**src/rtl/display_mux_0_13.sv**
```systemverilog
//==============================================================================
// Module      : display_mux_0_13
// Description : Two-digit multiplexed 7-segment driver for a 0..13 count, with
//               wrap detection, lap counter and sticky out-of-range flag.
// Revision    : 1.0 - initial release
//==============================================================================
`default_nettype none

module display_mux_0_13 #(
    parameter int REFRESH_DIV = 4
) (
    input  logic       clk,
    input  logic       rst,
    input  logic [3:0] count_in,
    output logic [6:0] seg,
    output logic [1:0] an,
    output logic       wrap_pulse,
    output logic [7:0] lap_count,
    output logic       range_err
);

    localparam logic [15:0] c_DIV_LAST = 16'(REFRESH_DIV - 1);
    localparam logic [6:0]  c_SEG_DASH = 7'h40;
    localparam logic [6:0]  c_SEG_OFF  = 7'h00;

    logic [3:0]  r_cnt;
    logic [3:0]  r_prev;
    logic [15:0] r_div;
    logic        r_sel;

    logic       w_tens;
    logic [3:0] w_units;
    logic       w_out_of_range;
    logic       w_wrap;
    logic [6:0] w_units_seg;
    logic [6:0] w_seg_next;

    assign w_tens         = (r_cnt >= 4'd10);
    assign w_units        = w_tens ? (r_cnt - 4'd10) : r_cnt;
    assign w_out_of_range = (r_cnt >= 4'd14);
    assign w_wrap         = (r_cnt == 4'd0) && (r_prev == 4'd13);

    always_comb begin
        w_units_seg = c_SEG_OFF;
        case (w_units)
            4'd0:    w_units_seg = 7'h3F;
            4'd1:    w_units_seg = 7'h06;
            4'd2:    w_units_seg = 7'h5B;
            4'd3:    w_units_seg = 7'h4F;
            4'd4:    w_units_seg = 7'h66;
            4'd5:    w_units_seg = 7'h6D;
            4'd6:    w_units_seg = 7'h7D;
            4'd7:    w_units_seg = 7'h07;
            4'd8:    w_units_seg = 7'h7F;
            4'd9:    w_units_seg = 7'h6F;
            default: w_units_seg = c_SEG_OFF;
        endcase
    end

    // Tens digit can only be 0 (blanked) or 1; dash overrides both slots.
    always_comb begin
        w_seg_next = c_SEG_OFF;
        if (w_out_of_range) begin
            w_seg_next = c_SEG_DASH;
        end else if (r_sel) begin
            w_seg_next = w_tens ? 7'h06 : c_SEG_OFF;
        end else begin
            w_seg_next = w_units_seg;
        end
    end

    always_ff @(posedge clk) begin
        if (rst) begin
            r_cnt      <= 4'd0;
            r_prev     <= 4'd0;
            r_div      <= 16'd0;
            r_sel      <= 1'b0;
            seg        <= c_SEG_OFF;
            an         <= 2'b00;
            wrap_pulse <= 1'b0;
            lap_count  <= 8'd0;
            range_err  <= 1'b0;
        end else begin
            r_cnt  <= count_in;
            r_prev <= r_cnt;
            if (r_div == c_DIV_LAST) begin
                r_div <= 16'd0;
                r_sel <= ~r_sel;
            end else begin
                r_div <= r_div + 16'd1;
            end
            seg        <= w_seg_next;
            an         <= r_sel ? 2'b10 : 2'b01;
            wrap_pulse <= w_wrap;
            if (w_wrap) begin
                lap_count <= lap_count + 8'd1;
            end
            if (w_out_of_range) begin
                range_err <= 1'b1;
            end
        end
    end

endmodule

`default_nettype wire

```
**config.mk**
```make
export PLATFORM = asap7
export DESIGN_NAME = display_mux_0_13
export DESIGN_NICKNAME = d
export VERILOG_FILES = /design/src/rtl/display_mux_0_13.sv
export SDC_FILE = /design/constraint.sdc
export NUM_CORES = 1
export LEC_CHECK = 0
export ABC_AREA = 0
export ABC_CLOCK_PERIOD_IN_PS = 600
export BUFFER_PORTS_ARGS = -buffer_cell BUFx2_ASAP7_75t_R
export CAP_MARGIN = 20
export CORE_MARGIN = 1
export CORE_UTILIZATION = 55
export CORNER = TC
export DETAILED_ROUTE_END_ITERATION = 12
export GPL_ROUTABILITY_DRIVEN = 0
export HOLD_SLACK_MARGIN = 5.0
export PLACE_DENSITY_LB_ADDON = 0.2
export SYNTH_ARGS = -nofsm -noshare
export SYNTH_HDL_FRONTEND = slang
export SYNTH_SLANG_ARGS = --single-unit
export TNS_END_PERCENT = 1
```
**constraint.sdc**
```tcl
# times in ps, capacitances in fF
create_clock -name clk -period 600 [get_ports clk]
set_clock_uncertainty 20 [all_clocks]
set_input_delay 60 -clock clk [delete_from_list [all_inputs] [get_ports clk]]
set_output_delay 60 -clock clk [all_outputs]
set_load 1 [all_outputs]
```
# --- Word-level counts from Yosys, hierarchy flattened ---
# Memories as Yosys holds them, arrays and structs flattened.
# Cells that the tools add are included.
totals:
  register_bits: 44
  mem_bits_ro: 112
  inputBits: 6
  output_inout_bits: 19
  wordCells: 28
  memories: 1
op_classes:
  addsub: 3
  n_lt_le_gt_ge: 2
  eq_ne: 2
  muxes: 5
  bitwise_logic: 1
  reduce_logical: 4
mem_list:
  columns: ["name", "depth", "width", "rd", "rd_clocked_by_memory_dff", "write_ports", "line_no", "rtl"]
  rows:
  - ["(no name shown)", 16, 7, 1, 0, 0, "45", "case (w_units)"]
ops:
  columns: ["cell", "count"]
  rows:
  - ["$add A16 B1 Y16 const B", 1]
  - ["$eq A16 B2 Y1 const B", 1]
  - ["$mux W7", 2]
  - ["$add A8 B1 Y8 const B", 1]
  - ["$ge A4 B4 Y1 const B", 2]
  - ["$eq A4 B4 Y1 const B", 1]
  - ["$logic_not A4 Y1", 1]
  - ["$mux W4", 1]
  - ["$reduce_or A2 Y1", 2]
  - ["$sub A4 B4 Y4 const B", 1]
  - ["$mux W3", 1]
  - ["$mux W2", 1]
  - ["$logic_and A1 B1 Y1", 1]
  - ["$not A1 Y1", 1]

# --- Depth between registers and ports, before layout ---
# Gate-level depths: netlist of the first run.
# An unclocked memory read counts as a cell.
depth:
  ltp_word: 5
  depth_mapped: 6
  ltp_nobuf: 4

# --- Worst setup path before layout of the first run ---
# No wires, ideal clock.
synth_timing:
  path_type: "reg-to-reg"
  from: "register r_div[2]"
  to: "register r_div[14]"
  setup_ps: 20.1
  arrival_time_ps: 229.7
  t_required_ps: 559.9
  setup_slack_ps: 330.2
  path_stages_with_launch: 6
  n_path_buf: 1
  period_less_slack_ps: 269.8
  path_cell_list: "DFFHQNx1 OR5x1 BUFx6f OR4x1 OAI21x1 OA211x2"
synth_via:
  elab_chain_len: 2
  word_cells_on_any_way: 3
  cone_classes: "1 x add/sub; 1 x eq/ne; 1 x reduce/logical"
synth_lines:
  columns: ["item", "line_no", "rtl"]
  rows:
  - ["from (decl)", "28", "logic [15:0] r_div;"]
  - ["from (signal assigned)", "90", "r_div <= r_div + 16'd1;"]
  - ["parallel branches: the longest is 2 deep, another holds $add A16 B1 Y16", null, null]
# Several ways; the timed one is not identified.
# A chain may end at the register's enable or synchronous reset.

# --- Worst setup path in the final report of the first run ---
layout_timing:
  from: "register r_div[0]"
  to: "register r_div[11]"
# The elaborated chain is that of the path after synthesis.

==> results of run 1 <==
-- report_power, final --
group / internal, uW / total, uW / switching (uW)
clock network: 15.2 / 43.3 / 28.0
logic: 8.25 / 14.4 / 6.10
registers: 89.0 / 92.3 / 3.34
total: 112 / 150 / 37.5
-- worst paths after layout --
kind	startpoint	end	slack [ps]	cells past startpoint
worst max-delay path	r_div[0]	r_div[11]	296	4
worst min-delay path	rst	range_err	9	2
worst max register to register	r_div[0]	r_div[11]	296	4
worst min register to register	range_err	range_err	32	1
-- registers in the layout (all words and copies together) (netlist names) --
name	flops
r_div	16
seg	7
range_err	1
r_prev	4
lap_count	8
wrap_pulse	1
an	2
r_cnt	4
r_sel	1
-- final cells by class --
| cell class | count | area share [%] |
|---|---|---|
| flip-flops and latches | 44 | 39.7 |
| multi-input cells | 138 | 43.1 |
| well taps | 52 | 4.70 |
| inverters | 30 | 4.07 |
| clock buffers | 7 | 1.85 |
| repair buffers | 28 | 6.32 |
| clock inverters | 1 | 0.226 |
-- cell families (layout without fill, tap and decap cells) --
kind of cell	Yosys count	after routing	share of synthesized area [%]
and+or+nand+nor	102	102	32.4
DFF	44	44	44.2
buffers and inverters	42	66	7.79
AOI/OAI and AO/OA	31	31	12.8
xor gates and xnor gates	5	5	2.77
-- routing by layer --
metal	up-vias	global-route usage (%)	part of all wire [%]
M5	0	2.17	2.7
M4	15	2.74	6.7
M7	-	0	0
M3	80	12.0	45
M1	807	-	-
M2	1017	16.1	46
M6	0	0	0
-- cell usage in the layout (no fill, tap or decap), types with 3 or more instances in the layout --
cell type / count
AO21x1_ASAP7_75t_R: 7
OA21x2_ASAP7_75t_R: 8
OAI21x1_ASAP7_75t_R: 5
DFFHQNx1_ASAP7_75t_R: 44
NOR2x1_ASAP7_75t_R: 12
OR5x1_ASAP7_75t_R: 6
AND2x2_ASAP7_75t_R: 14
INVx1_ASAP7_75t_R: 30
AOI21x1_ASAP7_75t_R: 3
XOR2x2_ASAP7_75t_R: 4
AND4x1_ASAP7_75t_R: 4
AND5x1_ASAP7_75t_R: 3
OR3x1_ASAP7_75t_R: 14
AND3x1_ASAP7_75t_R: 22
NAND2x1_ASAP7_75t_R: 14
BUFx2_ASAP7_75t_R: 33
OA211x2_ASAP7_75t_R: 4
OR4x1_ASAP7_75t_R: 11
AO31x2_ASAP7_75t_R: 3
-- metrics by stage --
step | setup slack [ps] | area (um2) | util (%)
after floorplan | 330 | 29.0 | -
after global placement | 292 | 31.3 | 62.1
after detailed placement | 288 | 31.3 | 62.1
after CTS | 297 | 32.3 | 64.0
after global routing | 290 | 32.3 | 64.0
final | 296 | 32.3 | 64.0
-- worst max-delay path, stage by stage, from the launching register on --
cell and delay (ps):
DFFHQNx1_ASAP7_75t_R 79, OR5x1_ASAP7_75t_R 82, OR4x1_ASAP7_75t_R 58, XOR2x2_ASAP7_75t_R 38, AND2x2_ASAP7_75t_R 19
-- timing repair --
action,CTS,global route
endpoints found under the hold margin,4,0
hold buffers,4,0
setup endpoints to repair,0,0
==> results_tabular.tex, run 1 <==
\begin{tabular}{lr}
\hline
Metric & Value \\
\hline
\multicolumn{2}{l}{\textbf{Timing}} \\
Final count of negative-setup-slack endpoints & 0 \\
Minimum clock period & just over 300 ps \\
Max Clk Rate & $\sim$3300 MHz \\
Setup repair after global routing missed its margin & false \\
Worst slew margin relative to its limit & between 60\% and 70\% \\
Ratio of final minimum period to clock period & 50.7\% \\
Post-route setup TNS & 0 ps \\
Final slew viol count & 0 \\
Hold slack final & 8.79 ps \\
Transition time at the pin with the least slew margin & 124 ps \\
Total count of hold-check failures in the final report & 0 \\
\multicolumn{2}{l}{\textbf{Placed design}} \\
Detailed placement HPWL & 316 um \\
\# placed instances & 288 \\
Count of input and output buffers & 24 \\
\multicolumn{2}{l}{\textbf{Synthesis}} \\
Number of distinct library cell variants in the gate-level netlist after synthesis & 23 \\
Top FF cell, synth & DFFHQNx1\_ASAP7\_75t\_R \\
Post-synthesis instance total & 224 \\
Most area-hungry cell type in the Yosys netlist & DFFHQNx1\_ASAP7\_75t\_R \\
Post-Syn Area & 29.0 um2 \\
Ys Warns & 1 \\
Area share of the largest cell type after synthesis & between 40 and 50\% \\
Top cells by area, synth & DFFHQNx1\_ASAP7\_75t\_R, AND3x1\_ASAP7\_75t\_R, INVx1\_ASAP7\_75t\_R \\
Leading cell types by count after synthesis & DFFHQNx1\_ASAP7\_75t\_R, INVx1\_ASAP7\_75t\_R, AND3x1\_ASAP7\_75t\_R \\
FF+latch count, synth & 44 \\
Count leader, synth & DFFHQNx1\_ASAP7\_75t\_R \\
Mean post-synth cell area & roughly 0.13 um2 \\
Async set-or-reset flop fraction in the synthesized netlist & 0\% \\
Net count after synthesis & 230 \\
Portion of the post-synthesis area used by sequential elements & 44.2\% \\
\multicolumn{2}{l}{\textbf{Pwr}} \\
Power density over the cells & 4650 nW/um2 \\
Overall power & 150 uW \\
Largest voltage drop on the vdd net & roughly 1.2 mV \\
Static leakage power & 0.0270 uW \\
\multicolumn{2}{l}{\textbf{Route}} \\
M2 Routed Length & 205 um \\
Routed Wire Length & 447 um \\
Routed length per placed instance & 1.49 um \\
Via count & 1919 \\
Number of remaining DRC errors & 0 \\
M3 layer wire length in the routed design & 199 um \\
Number of design-rule violations left by the first detailed-router iteration & 25 \\
Detailed Routing Iterations Pass 1 & 2 \\
Antenna-violating nets left & 0 \\
M4 Wirelength & 30 um \\
DR vias/cell & 6.40 \\
\multicolumn{2}{l}{\textbf{Final layout}} \\
Combined flip-flop and latch cell area & approximately 13 um2 \\
Area of combinational cells with multiple inputs & around 14 um2 \\
Net total in the final layout & 253 \\
Fraction of layout cells with a size suffix above 1 & 29.0\% \\
FILL cells & 273 \\
Antenna diode count & 0 \\
Filler-free cell count of the finished design & 300 \\
Post-synthesis to final-layout area growth & 11.3\% \\
\multicolumn{2}{l}{\textbf{Outcome}} \\
Status & finished, final reports clean \\
\multicolumn{2}{l}{\textbf{Worst setup path}} \\
Crit path arrival time & 334 ps \\
Crit-path max FO & 12 \\
Worst Path Required & 630 ps \\
Crit. End Element & flip-flop \\
Path type of the worst setup path & flip-flop to flip-flop \\
CP Launch Type & flip-flop \\
\multicolumn{2}{l}{\textbf{Clock network}} \\
H-Tree Depth & 2 \\
Quantity of gates resized following cts & 0 \\
Clock tree from TritonCTS & done \\
Sinks on Clock Net & 44 \\
Clock insertion delay at the later pin of the skew report & 56 ps \\
Number of buffers on the longest clock path & 2 \\
Total CTS buffers & 5 \\
Root cell of the clock tree & BUFx2\_ASAP7\_75t\_R \\
Buffer count from post-CTS setup fixing & 0 \\
CTS clock-pin slew for the worst setup and hold paths & 42 ps \\
\multicolumn{2}{l}{\textbf{Floorplanning}} \\
Chip Width & 9.26 um \\
Number of placed I/O pins & 25 \\
Total core area & 50.4 um2 \\
Initial cell density of the core & 57.5\% \\
Die Span Y & 9.26 um \\
Die footprint & 85.8 um2 \\
Number of placement rows & 26 \\
\multicolumn{2}{l}{\textbf{GRT}} \\
GRT Overall Usage & 6.72\% \\
Global-route wire length before repair & about 760 um \\
GRT Residual Overflow & 0 \\
Number of global-route vias before repair & 1771 \\
Maximum number of pins on one net before global-route repair & 20 \\
\multicolumn{2}{l}{\textbf{Run}} \\
Max-cap violation count & 0 \\
\multicolumn{2}{l}{\textbf{Min path}} \\
Classification of the worst-slack hold path & input port to flip-flop \\
\hline
\end{tabular}
No activity file was read; power rests on OpenSTA's default activity.
==> inputs of run 2 (changes only) <==
ABC_AREA = 1   (was 0)
ABC_CLOCK_PERIOD_IN_PS = 290   (was 600)
clock period = 290 ps   (was 600 ps; I/O delays follow)
==> run 2 against run 1 <==
- global-route usage down 0.39 points
- critical path depth is 2 higher
- sequential share of layout area fell by 3.1 points
- worst hold slack better by 9.1 ps
- clock power grew 120%
- core utilization up 4.4 points
- sequential power is 110% higher
- fmax rose by 13%
- setup slack worse by 280 ps
- critical endpoint is now lap_count[3]
==> results_tabular.tex, run 2 <==
\begin{tabular}{lr}
\hline
Metric & Value \\
\hline
\multicolumn{2}{l}{\textbf{Outcome}} \\
Status & finished, final reports clean (unchanged) \\
\multicolumn{2}{l}{\textbf{Pwr}} \\
Portion of total power attributed to the clock network & 29.0\% (was 28.9\%) \\
Power density over the cells & 9210 nW/um2 (was 4650 nW/um2) \\
Switching component of the power & 80.4 uW (was 37.5 uW) \\
Overall power & 322 uW (was 150 uW) \\
Net Sw Frac & 24.9\% (was 25.0\%) \\
Sequential fraction of design power & 59.6\% (was 61.6\%) \\
Static leakage power & 0.0314 uW (was 0.0270 uW) \\
Largest voltage drop on the vdd net & 2.67 mV (was 1.18 mV) \\
Gate power share & 11.5\% (was 9.6\%) \\
Int Pwr & 242 uW (was 112 uW) \\
\multicolumn{2}{l}{\textbf{Synthesis}} \\
Post-Syn Area & 29.9 um2 (was 29.0 um2) \\
Portion of the post-synthesis area used by sequential elements & 43.0\% (was 44.2\%) \\
Async set-or-reset flop fraction in the synthesized netlist & 0\% (unchanged) \\
Number of distinct library cell variants in the gate-level netlist after synthesis & 28 (was 23) \\
Mean post-synth cell area & 0.127 um2 (was 0.129 um2) \\
Most area-hungry cell type in the Yosys netlist & DFFHQNx1\_ASAP7\_75t\_R (unchanged) \\
Top cells by area, synth & DFFHQNx1\_ASAP7\_75t\_R, NOR2x1\_ASAP7\_75t\_R, INVx1\_ASAP7\_75t\_R (was DFFHQNx1\_ASAP7\_75t\_R, AND3x1\_ASAP7\_75t\_R, INVx1\_ASAP7\_75t\_R) \\
Count leader, synth & DFFHQNx1\_ASAP7\_75t\_R (unchanged) \\
Post-synthesis instance total & 235 (was 224) \\
Area share of the largest cell type after synthesis & 43.0\% (was 44.2\%) \\
FF+latch count, synth & 44 (unchanged) \\
Top FF cell, synth & DFFHQNx1\_ASAP7\_75t\_R (unchanged) \\
Net count after synthesis & 241 (was 230) \\
Ys Warns & 1 (unchanged) \\
Leading cell types by count after synthesis & DFFHQNx1\_ASAP7\_75t\_R, INVx1\_ASAP7\_75t\_R, NOR2x1\_ASAP7\_75t\_R (was DFFHQNx1\_ASAP7\_75t\_R, INVx1\_ASAP7\_75t\_R, AND3x1\_ASAP7\_75t\_R) \\
\multicolumn{2}{l}{\textbf{Worst setup path}} \\
Cell family with the largest share of critical-path delay & simple AND/OR/NAND/NOR gates (unchanged) \\
Setup slack of the most critical reg-to-reg path & 20 ps (was 296 ps) \\
CP Cell Sequence & INVx1, OR3x2, NOR2x2, NOR2x1, AO21x1, AND2x2 (was OR5x1, OR4x1, XOR2x2, AND2x2) \\
Count of buffering cells on the critical path with inverters included & 1 (was 0) \\
R2r worst-path depth & 6 (was 4) \\
Path type of the worst setup path & flip-flop to flip-flop (unchanged) \\
Worst Path Required & 324 ps (was 630 ps) \\
Maximum cell stage delay along the critical path & 73 ps (was 82 ps) \\
Beginning of the worst register-to-register path & r\_cnt[3] (was r\_div[0]) \\
Beginning of the critical path & r\_cnt[3] (was r\_div[0]) \\
Crit. End Element & flip-flop (unchanged) \\
Endpoint of the lowest-slack register-to-register path & lap\_count[3] (was r\_div[11]) \\
Crit path arrival time & 304 ps (was 334 ps) \\
Crit-path max FO & 14 (was 12) \\
Slowest stage cell on the critical path & DFFHQNx1\_ASAP7\_75t\_R (was OR5x1\_ASAP7\_75t\_R) \\
CP Launch Type & flip-flop (unchanged) \\
Termination of the worst setup path & lap\_count[3] (was r\_div[11]) \\
Total stage count of the critical path & 6 (was 4) \\
\multicolumn{2}{l}{\textbf{Route}} \\
Routed Wire Length & 415 um (was 447 um) \\
DR vias/cell & 5.58 (was 6.40) \\
Number of design-rule violations left by the first detailed-router iteration & 14 (was 25) \\
M3 layer wire length in the routed design & 217 um (was 199 um) \\
Detailed Routing Iterations Pass 1 & 2 (unchanged) \\
Antenna-violating nets left & 0 (unchanged) \\
Via count & 1870 (was 1919) \\
M2 Routed Length & 158 um (was 205 um) \\
Routed length per placed instance & 1.24 um (was 1.49 um) \\
Number of remaining DRC errors & 0 (unchanged) \\
M4 Wirelength & 28 um (was 30 um) \\
Top Metal Used & M5 (unchanged) \\
\multicolumn{2}{l}{\textbf{Clock network}} \\
CTS clock-pin slew for the worst setup and hold paths & 40 ps (was 42 ps) \\
H-Tree Depth & 2 (unchanged) \\
Root cell of the clock tree & BUFx2\_ASAP7\_75t\_R (unchanged) \\
Number of buffers on the longest clock path & 2 (unchanged) \\
Sinks on Clock Net & 44 (unchanged) \\
Clock insertion delay at the later pin of the skew report & 55 ps (was 56 ps) \\
Quantity of gates resized following cts & 0 (unchanged) \\
Total CTS buffers & 5 (unchanged) \\
Clock tree from TritonCTS & done (unchanged) \\
\multicolumn{2}{l}{\textbf{Final layout}} \\
Commonest non-fill, non-tap cell in the layout & BUFx2\_ASAP7\_75t\_R (was DFFHQNx1\_ASAP7\_75t\_R) \\
Fraction of layout cells with a size suffix above 1 & 35.7\% (was 29.0\%) \\
Commonest cells after routing, fill and taps aside & BUFx2\_ASAP7\_75t\_R, DFFHQNx1\_ASAP7\_75t\_R, INVx1\_ASAP7\_75t\_R (was DFFHQNx1\_ASAP7\_75t\_R, BUFx2\_ASAP7\_75t\_R, INVx1\_ASAP7\_75t\_R) \\
Flip-flop count of the largest register after layout & 16 (unchanged) \\
Top flop regs & r\_div (16), lap\_count (8), seg (7) (unchanged) \\
Filler-free cell count of the finished design & 335 (was 300) \\
Register bank with the most flops & r\_div (unchanged) \\
Final std cell area, no fill & 35.0 um2 (was 32.3 um2) \\
Post-synthesis to final-layout area growth & 17.2\% (was 11.3\%) \\
Net total in the final layout & 288 (was 253) \\
Antenna diode count & 0 (unchanged) \\
FILL cells & 284 (was 273) \\
\multicolumn{2}{l}{\textbf{GRT}} \\
GRT Residual Overflow & 0 (unchanged) \\
Number of global-route vias before repair & 1835 (was 1771) \\
Global-route wire length before repair & 731 um (was 760 um) \\
Maximum number of pins on one net before global-route repair & 15 (was 20) \\
GRT Overall Usage & 6.34\% (was 6.72\%) \\
\multicolumn{2}{l}{\textbf{Placed design}} \\
Count of input and output buffers & 24 (unchanged) \\
Post-detailed-placement cell area & 33.1 um2 (was 31.3 um2) \\
\# placed instances & 311 (was 288) \\
Detailed placement HPWL & 314 um (was 316 um) \\
\multicolumn{2}{l}{\textbf{Timing}} \\
Total count of hold-check failures in the final report & 0 (unchanged) \\
Ratio of final minimum period to clock period & 93.1\% (was 50.7\%) \\
Setup repair after global routing missed its margin & false (unchanged) \\
Post-route setup TNS & 0 ps (unchanged) \\
Transition time at the pin with the least slew margin & 87.0 ps (was 124 ps) \\
Max Clk Rate & 3700 MHz (was 3290 MHz) \\
Final slew viol count & 0 (unchanged) \\
Minimum clock period & 270 ps (was 304 ps) \\
Final count of negative-setup-slack endpoints & 0 (unchanged) \\
Worst slew margin relative to its limit & 72.8\% (was 61.1\%) \\
\multicolumn{2}{l}{\textbf{Floorplanning}} \\
Chip Width & 9.37 um (was 9.26 um) \\
Number of placement rows & 26 (unchanged) \\
Die Span Y & 9.37 um (was 9.26 um) \\
Number of placed I/O pins & 25 (unchanged) \\
Initial cell density of the core & 58.3\% (was 57.5\%) \\
Total core area & 51.2 um2 (was 50.4 um2) \\
Die footprint & 87.8 um2 (was 85.8 um2) \\
\multicolumn{2}{l}{\textbf{Run}} \\
Max-cap violation count & 0 (unchanged) \\
\multicolumn{2}{l}{\textbf{Min path}} \\
Startpoint of the tightest hold check path & count\_in[3] (was rst) \\
Classification of the worst-slack hold path & input port to flip-flop (unchanged) \\
\hline
\end{tabular}
==> run 2: kinds of logic after synthesis <==
kind of cell / Yosys count / synth area share (%)
DFF: 44 / 43.0
xor gates and xnor gates: 7 / 3.81
buffers and inverters: 49 / 8.30
and+or+nand+nor: 99 / 32.0
AOI/OAI and AO/OA: 36 / 12.9
==> run 2: worst min-delay path, cell delays in order <==
cell and delay (ps):
BUFx2_ASAP7_75t_R 15, BUFx2_ASAP7_75t_R 17, BUFx2_ASAP7_75t_R 17, AND2x2_ASAP7_75t_R 18, BUFx2_ASAP7_75t_R 17
==> run 2: stage by stage <==
| step | hold WS [ps] | worst slack (ps) | utilization [%] |
|---|---|---|---|
| after floorplan | 9.85 | 32.1 | - |
| after global placement | 33.1 | 29.0 | 64.7 |
| after detailed placement | 33.0 | 26.0 | 64.7 |
| after CTS | 16.5 | 23.2 | 68.4 |
| after global routing | 15.4 | 13.8 | 68.4 |
| final | 17.9 | 19.9 | 68.4 |
==> run 2: layer usage <==
layer	GRT usage, %	vias up
M1	-	820
M2	12.4	971
M3	13.9	59
M4	2.39	20
M5	1.86	0
M6	0	0
M7	0	-
==> run 2: repair_timing <==
item | CTS | global route
setup endpoints to repair | 0 | 0
setup buffers | 0 | 0
endpoints found under the hold margin | 13 | 0
hold buffers | 16 | 0
==> run 2: worst min-delay path by stage <==
stage	to	slack, ps	depth (start not counted)
2_1_floorplan	an[0]	10	1
3_3_place_gp	r_cnt[0]	33	2
3_5_place_dp	r_cnt[2]	33	2
4_1_cts	r_cnt[3]	17	5
5_1_grt	r_cnt[3]	15	5
6_report	r_cnt[3]	18	5
==> run 2: area by class of cell <==
type                    count  area [um2]  area share, %
clock inverters             1      0.0729          0.208
clock buffers               7       0.642           1.83
multi-input cells         142        14.6           41.6
repair buffers             44        3.27           9.33
inverters                  45        2.11           6.04
flip-flops and latches     44        12.8           36.7
well taps                  52        1.52           4.33
==> run 2: power by group through the flow <==
stage               Combinational, uW  Clock (uW)  Sequential [uW]
global route                     39.2        98.8              192
floorplan                        24.4           0              200
CTS                              37.2        94.3              192
global placement                 33.3           0              200
finish                           36.9        93.4              192
detailed placement               33.6           0              200
==> inputs of run 3 (changes only) <==
BUFFER_PORTS_ARGS = unset   (was -buffer_cell BUFx2_ASAP7_75t_R)
DONT_BUFFER_PORTS = 1   (was unset)
SLEW_MARGIN = 20   (was unset)
==> run 3 against run 2 <==
- cell area is 2.5% lower
- clock-buffer cell count is 1 higher
- core utilization is 1.7 points lower
- critical path type unchanged
- via count is 4.1% lower
- final cell count is 4.5% lower
- non-clock buffer count is 15 lower
- fmax is 1.2% higher
- die area stayed put
- register-to-register slack better by 3 ps
- critical path depth stayed put
- largest power group unchanged
==> results_tabular.tex, run 3 (synthesized netlist as in run 2, its figures left out) <==
\begin{tabular}{lr}
\hline
Metric & Value \\
\hline
\multicolumn{2}{l}{\textbf{Floorplanning}} \\
Total core area & 51.2 um2 (unchanged) \\
Number of placement rows & 26 (unchanged) \\
Chip Width & 9.37 um (unchanged) \\
Die Span Y & 9.37 um (unchanged) \\
Number of placed I/O pins & 25 (unchanged) \\
Die footprint & 87.8 um2 (unchanged) \\
Initial cell density of the core & 58.3\% (unchanged) \\
\multicolumn{2}{l}{\textbf{Timing}} \\
Worst slew margin relative to its limit & 73.3\% (was 72.8\%) \\
Total count of hold-check failures in the final report & 0 (unchanged) \\
Post-route setup TNS & 0 ps (unchanged) \\
Transition time at the pin with the least slew margin & 85.5 ps (was 87.0 ps) \\
Final slew viol count & 0 (unchanged) \\
Final count of negative-setup-slack endpoints & 0 (unchanged) \\
Setup repair after global routing missed its margin & false (unchanged) \\
Minimum clock period & 267 ps (was 270 ps) \\
Max Clk Rate & 3750 MHz (was 3700 MHz) \\
Ratio of final minimum period to clock period & 92.0\% (was 93.1\%) \\
\multicolumn{2}{l}{\textbf{Worst setup path}} \\
Path type of the worst setup path & flip-flop to flip-flop (unchanged) \\
Slowest stage cell on the critical path & DFFHQNx1\_ASAP7\_75t\_R (unchanged) \\
Maximum cell stage delay along the critical path & 72 ps (was 73 ps) \\
Crit. End Element & flip-flop (unchanged) \\
Worst Path Required & 322 ps (was 324 ps) \\
Crit path arrival time & 299 ps (was 304 ps) \\
Setup slack of the most critical reg-to-reg path & 23 ps (was 20 ps) \\
CP Launch Type & flip-flop (unchanged) \\
Cell family with the largest share of critical-path delay & simple AND/OR/NAND/NOR gates (unchanged) \\
Crit-path max FO & 14 (unchanged) \\
Count of buffering cells on the critical path with inverters included & 1 (unchanged) \\
CP Cell Sequence & INVx1, OR3x2, NOR2x2, NOR2x1, AO21x1, AND2x2 (unchanged) \\
\multicolumn{2}{l}{\textbf{Pwr}} \\
Largest voltage drop on the vdd net & 2.75 mV (was 2.67 mV) \\
Overall power & 334 uW (was 322 uW) \\
Power density over the cells & 9780 nW/um2 (was 9210 nW/um2) \\
Static leakage power & 0.0304 uW (was 0.0314 uW) \\
\multicolumn{2}{l}{\textbf{Route}} \\
Via count & 1794 (was 1870) \\
Antenna-violating nets left & 0 (unchanged) \\
Routed Wire Length & 397 um (was 415 um) \\
Number of design-rule violations left by the first detailed-router iteration & 32 (was 14) \\
Detailed Routing Iterations Pass 1 & 2 (unchanged) \\
Routed length per placed instance & 1.24 um (about the same) \\
Number of remaining DRC errors & 0 (unchanged) \\
DR vias/cell & 5.61 (was 5.58) \\
\multicolumn{2}{l}{\textbf{Final layout}} \\
Top flop regs & r\_div (16), lap\_count (8), seg (7) (unchanged) \\
Flip-flop count of the largest register after layout & 16 (unchanged) \\
Fraction of layout cells with a size suffix above 1 & 32.1\% (was 35.7\%) \\
Commonest cells after routing, fill and taps aside & DFFHQNx1\_ASAP7\_75t\_R, INVx1\_ASAP7\_75t\_R, NOR2x1\_ASAP7\_75t\_R, BUFx2\_ASAP7\_75t\_R, NAND2x1\_ASAP7\_75t\_R (was BUFx2\_ASAP7\_75t\_R, DFFHQNx1\_ASAP7\_75t\_R, INVx1\_ASAP7\_75t\_R) \\
Commonest non-fill, non-tap cell in the layout & DFFHQNx1\_ASAP7\_75t\_R (was BUFx2\_ASAP7\_75t\_R) \\
Register bank with the most flops & r\_div (unchanged) \\
Utilization after layout & 66.7\% (was 68.4\%) \\
Post-synthesis to final-layout area growth & 14.3\% (was 17.2\%) \\
Filler-free cell count of the finished design & 320 (was 335) \\
Antenna diode count & 0 (unchanged) \\
Net total in the final layout & 273 (was 288) \\
\multicolumn{2}{l}{\textbf{Outcome}} \\
Status & finished, final reports clean (unchanged) \\
\multicolumn{2}{l}{\textbf{Placed design}} \\
Detailed placement HPWL & 307 um (was 314 um) \\
Count of input and output buffers & 0 (was 24) \\
\# placed instances & 291 (was 311) \\
\multicolumn{2}{l}{\textbf{Clock network}} \\
Buffer count from post-CTS setup fixing & 0 (unchanged) \\
Sinks on Clock Net & 44 (unchanged) \\
Root cell of the clock tree & BUFx2\_ASAP7\_75t\_R (unchanged) \\
Clock tree from TritonCTS & done (unchanged) \\
CTS clock-pin slew for the worst setup and hold paths & 40 ps (about the same) \\
H-Tree Depth & 2 (unchanged) \\
Total CTS buffers & 5 (unchanged) \\
Number of buffers on the longest clock path & 2 (unchanged) \\
Clock insertion delay at the later pin of the skew report & 55 ps (about the same) \\
\multicolumn{2}{l}{\textbf{GRT}} \\
Number of global-route vias before repair & 1805 (was 1835) \\
Global-route wire length before repair & 731 um (unchanged) \\
Maximum number of pins on one net before global-route repair & 15 (unchanged) \\
GRT Residual Overflow & 0 (unchanged) \\
GRT Overall Usage & 6.34\% (about the same) \\
\multicolumn{2}{l}{\textbf{Min path}} \\
Classification of the worst-slack hold path & input port to flip-flop (unchanged) \\
\multicolumn{2}{l}{\textbf{Run}} \\
Max-cap violation count & 0 (unchanged) \\
\hline
\end{tabular}
## run 3: layer usage
layer,up-vias,wire [um],track usage (%)
M4,21,24,2.44
M5,0,13,1.91
M6,0,0,0
M2,928,159,12.9
M3,55,200,13.4
M1,790,-,-
M7,-,0,0
## run 3: through the flow
step           hold WS, ps  setup slack, ps  cell area, um2
3_3_place_gp          6.03             30.9            31.7
6_report              12.6             23.1            34.1
3_5_place_dp          6.05             28.8            31.7
4_1_cts               8.77             25.0            34.1
5_1_grt               9.79             15.2            34.1
2_1_floorplan         9.85             32.1            29.9
## run 3: report_power, final
part	internal, uW	switching (uW)
sequential	187	4.57
combinational	14.7	18.3
clock	52.6	56.1
total	255	79.0
## run 3: final timing paths
check            from            to  depth (start not counted)
max reg2reg  r_cnt[3]  lap_count[1]                          6
min               rst         an[1]                          5
min reg2reg     r_sel         r_sel                          1
max          r_cnt[3]  lap_count[1]                          6
## run 3: layout make-up
cell class                      count  area [um2]
Fill cell                         268        17.0
Multi-Input combinational cell    142        14.6
Sequential cell                    44        12.8
Timing Repair Buffer               29        2.23
Inverter                           45        2.11
Tap cell                           52        1.52
Clock buffer                        8       0.889
## run 3: worst register-to-register path, stage delays in order (launching register included)
cell	delay, ps
DFFHQNx1_ASAP7_75t_R	72
INVx1_ASAP7_75t_R	23
OR3x2_ASAP7_75t_R	47
NOR2x2_ASAP7_75t_R	39
NOR2x1_ASAP7_75t_R	20
AO21x1_ASAP7_75t_R	25
AND2x2_ASAP7_75t_R	20
## run 3: repair_timing
action,in CTS,in global routing
hold buffers,21,0
resized for setup,0,0
hold endpoints to repair,40,0
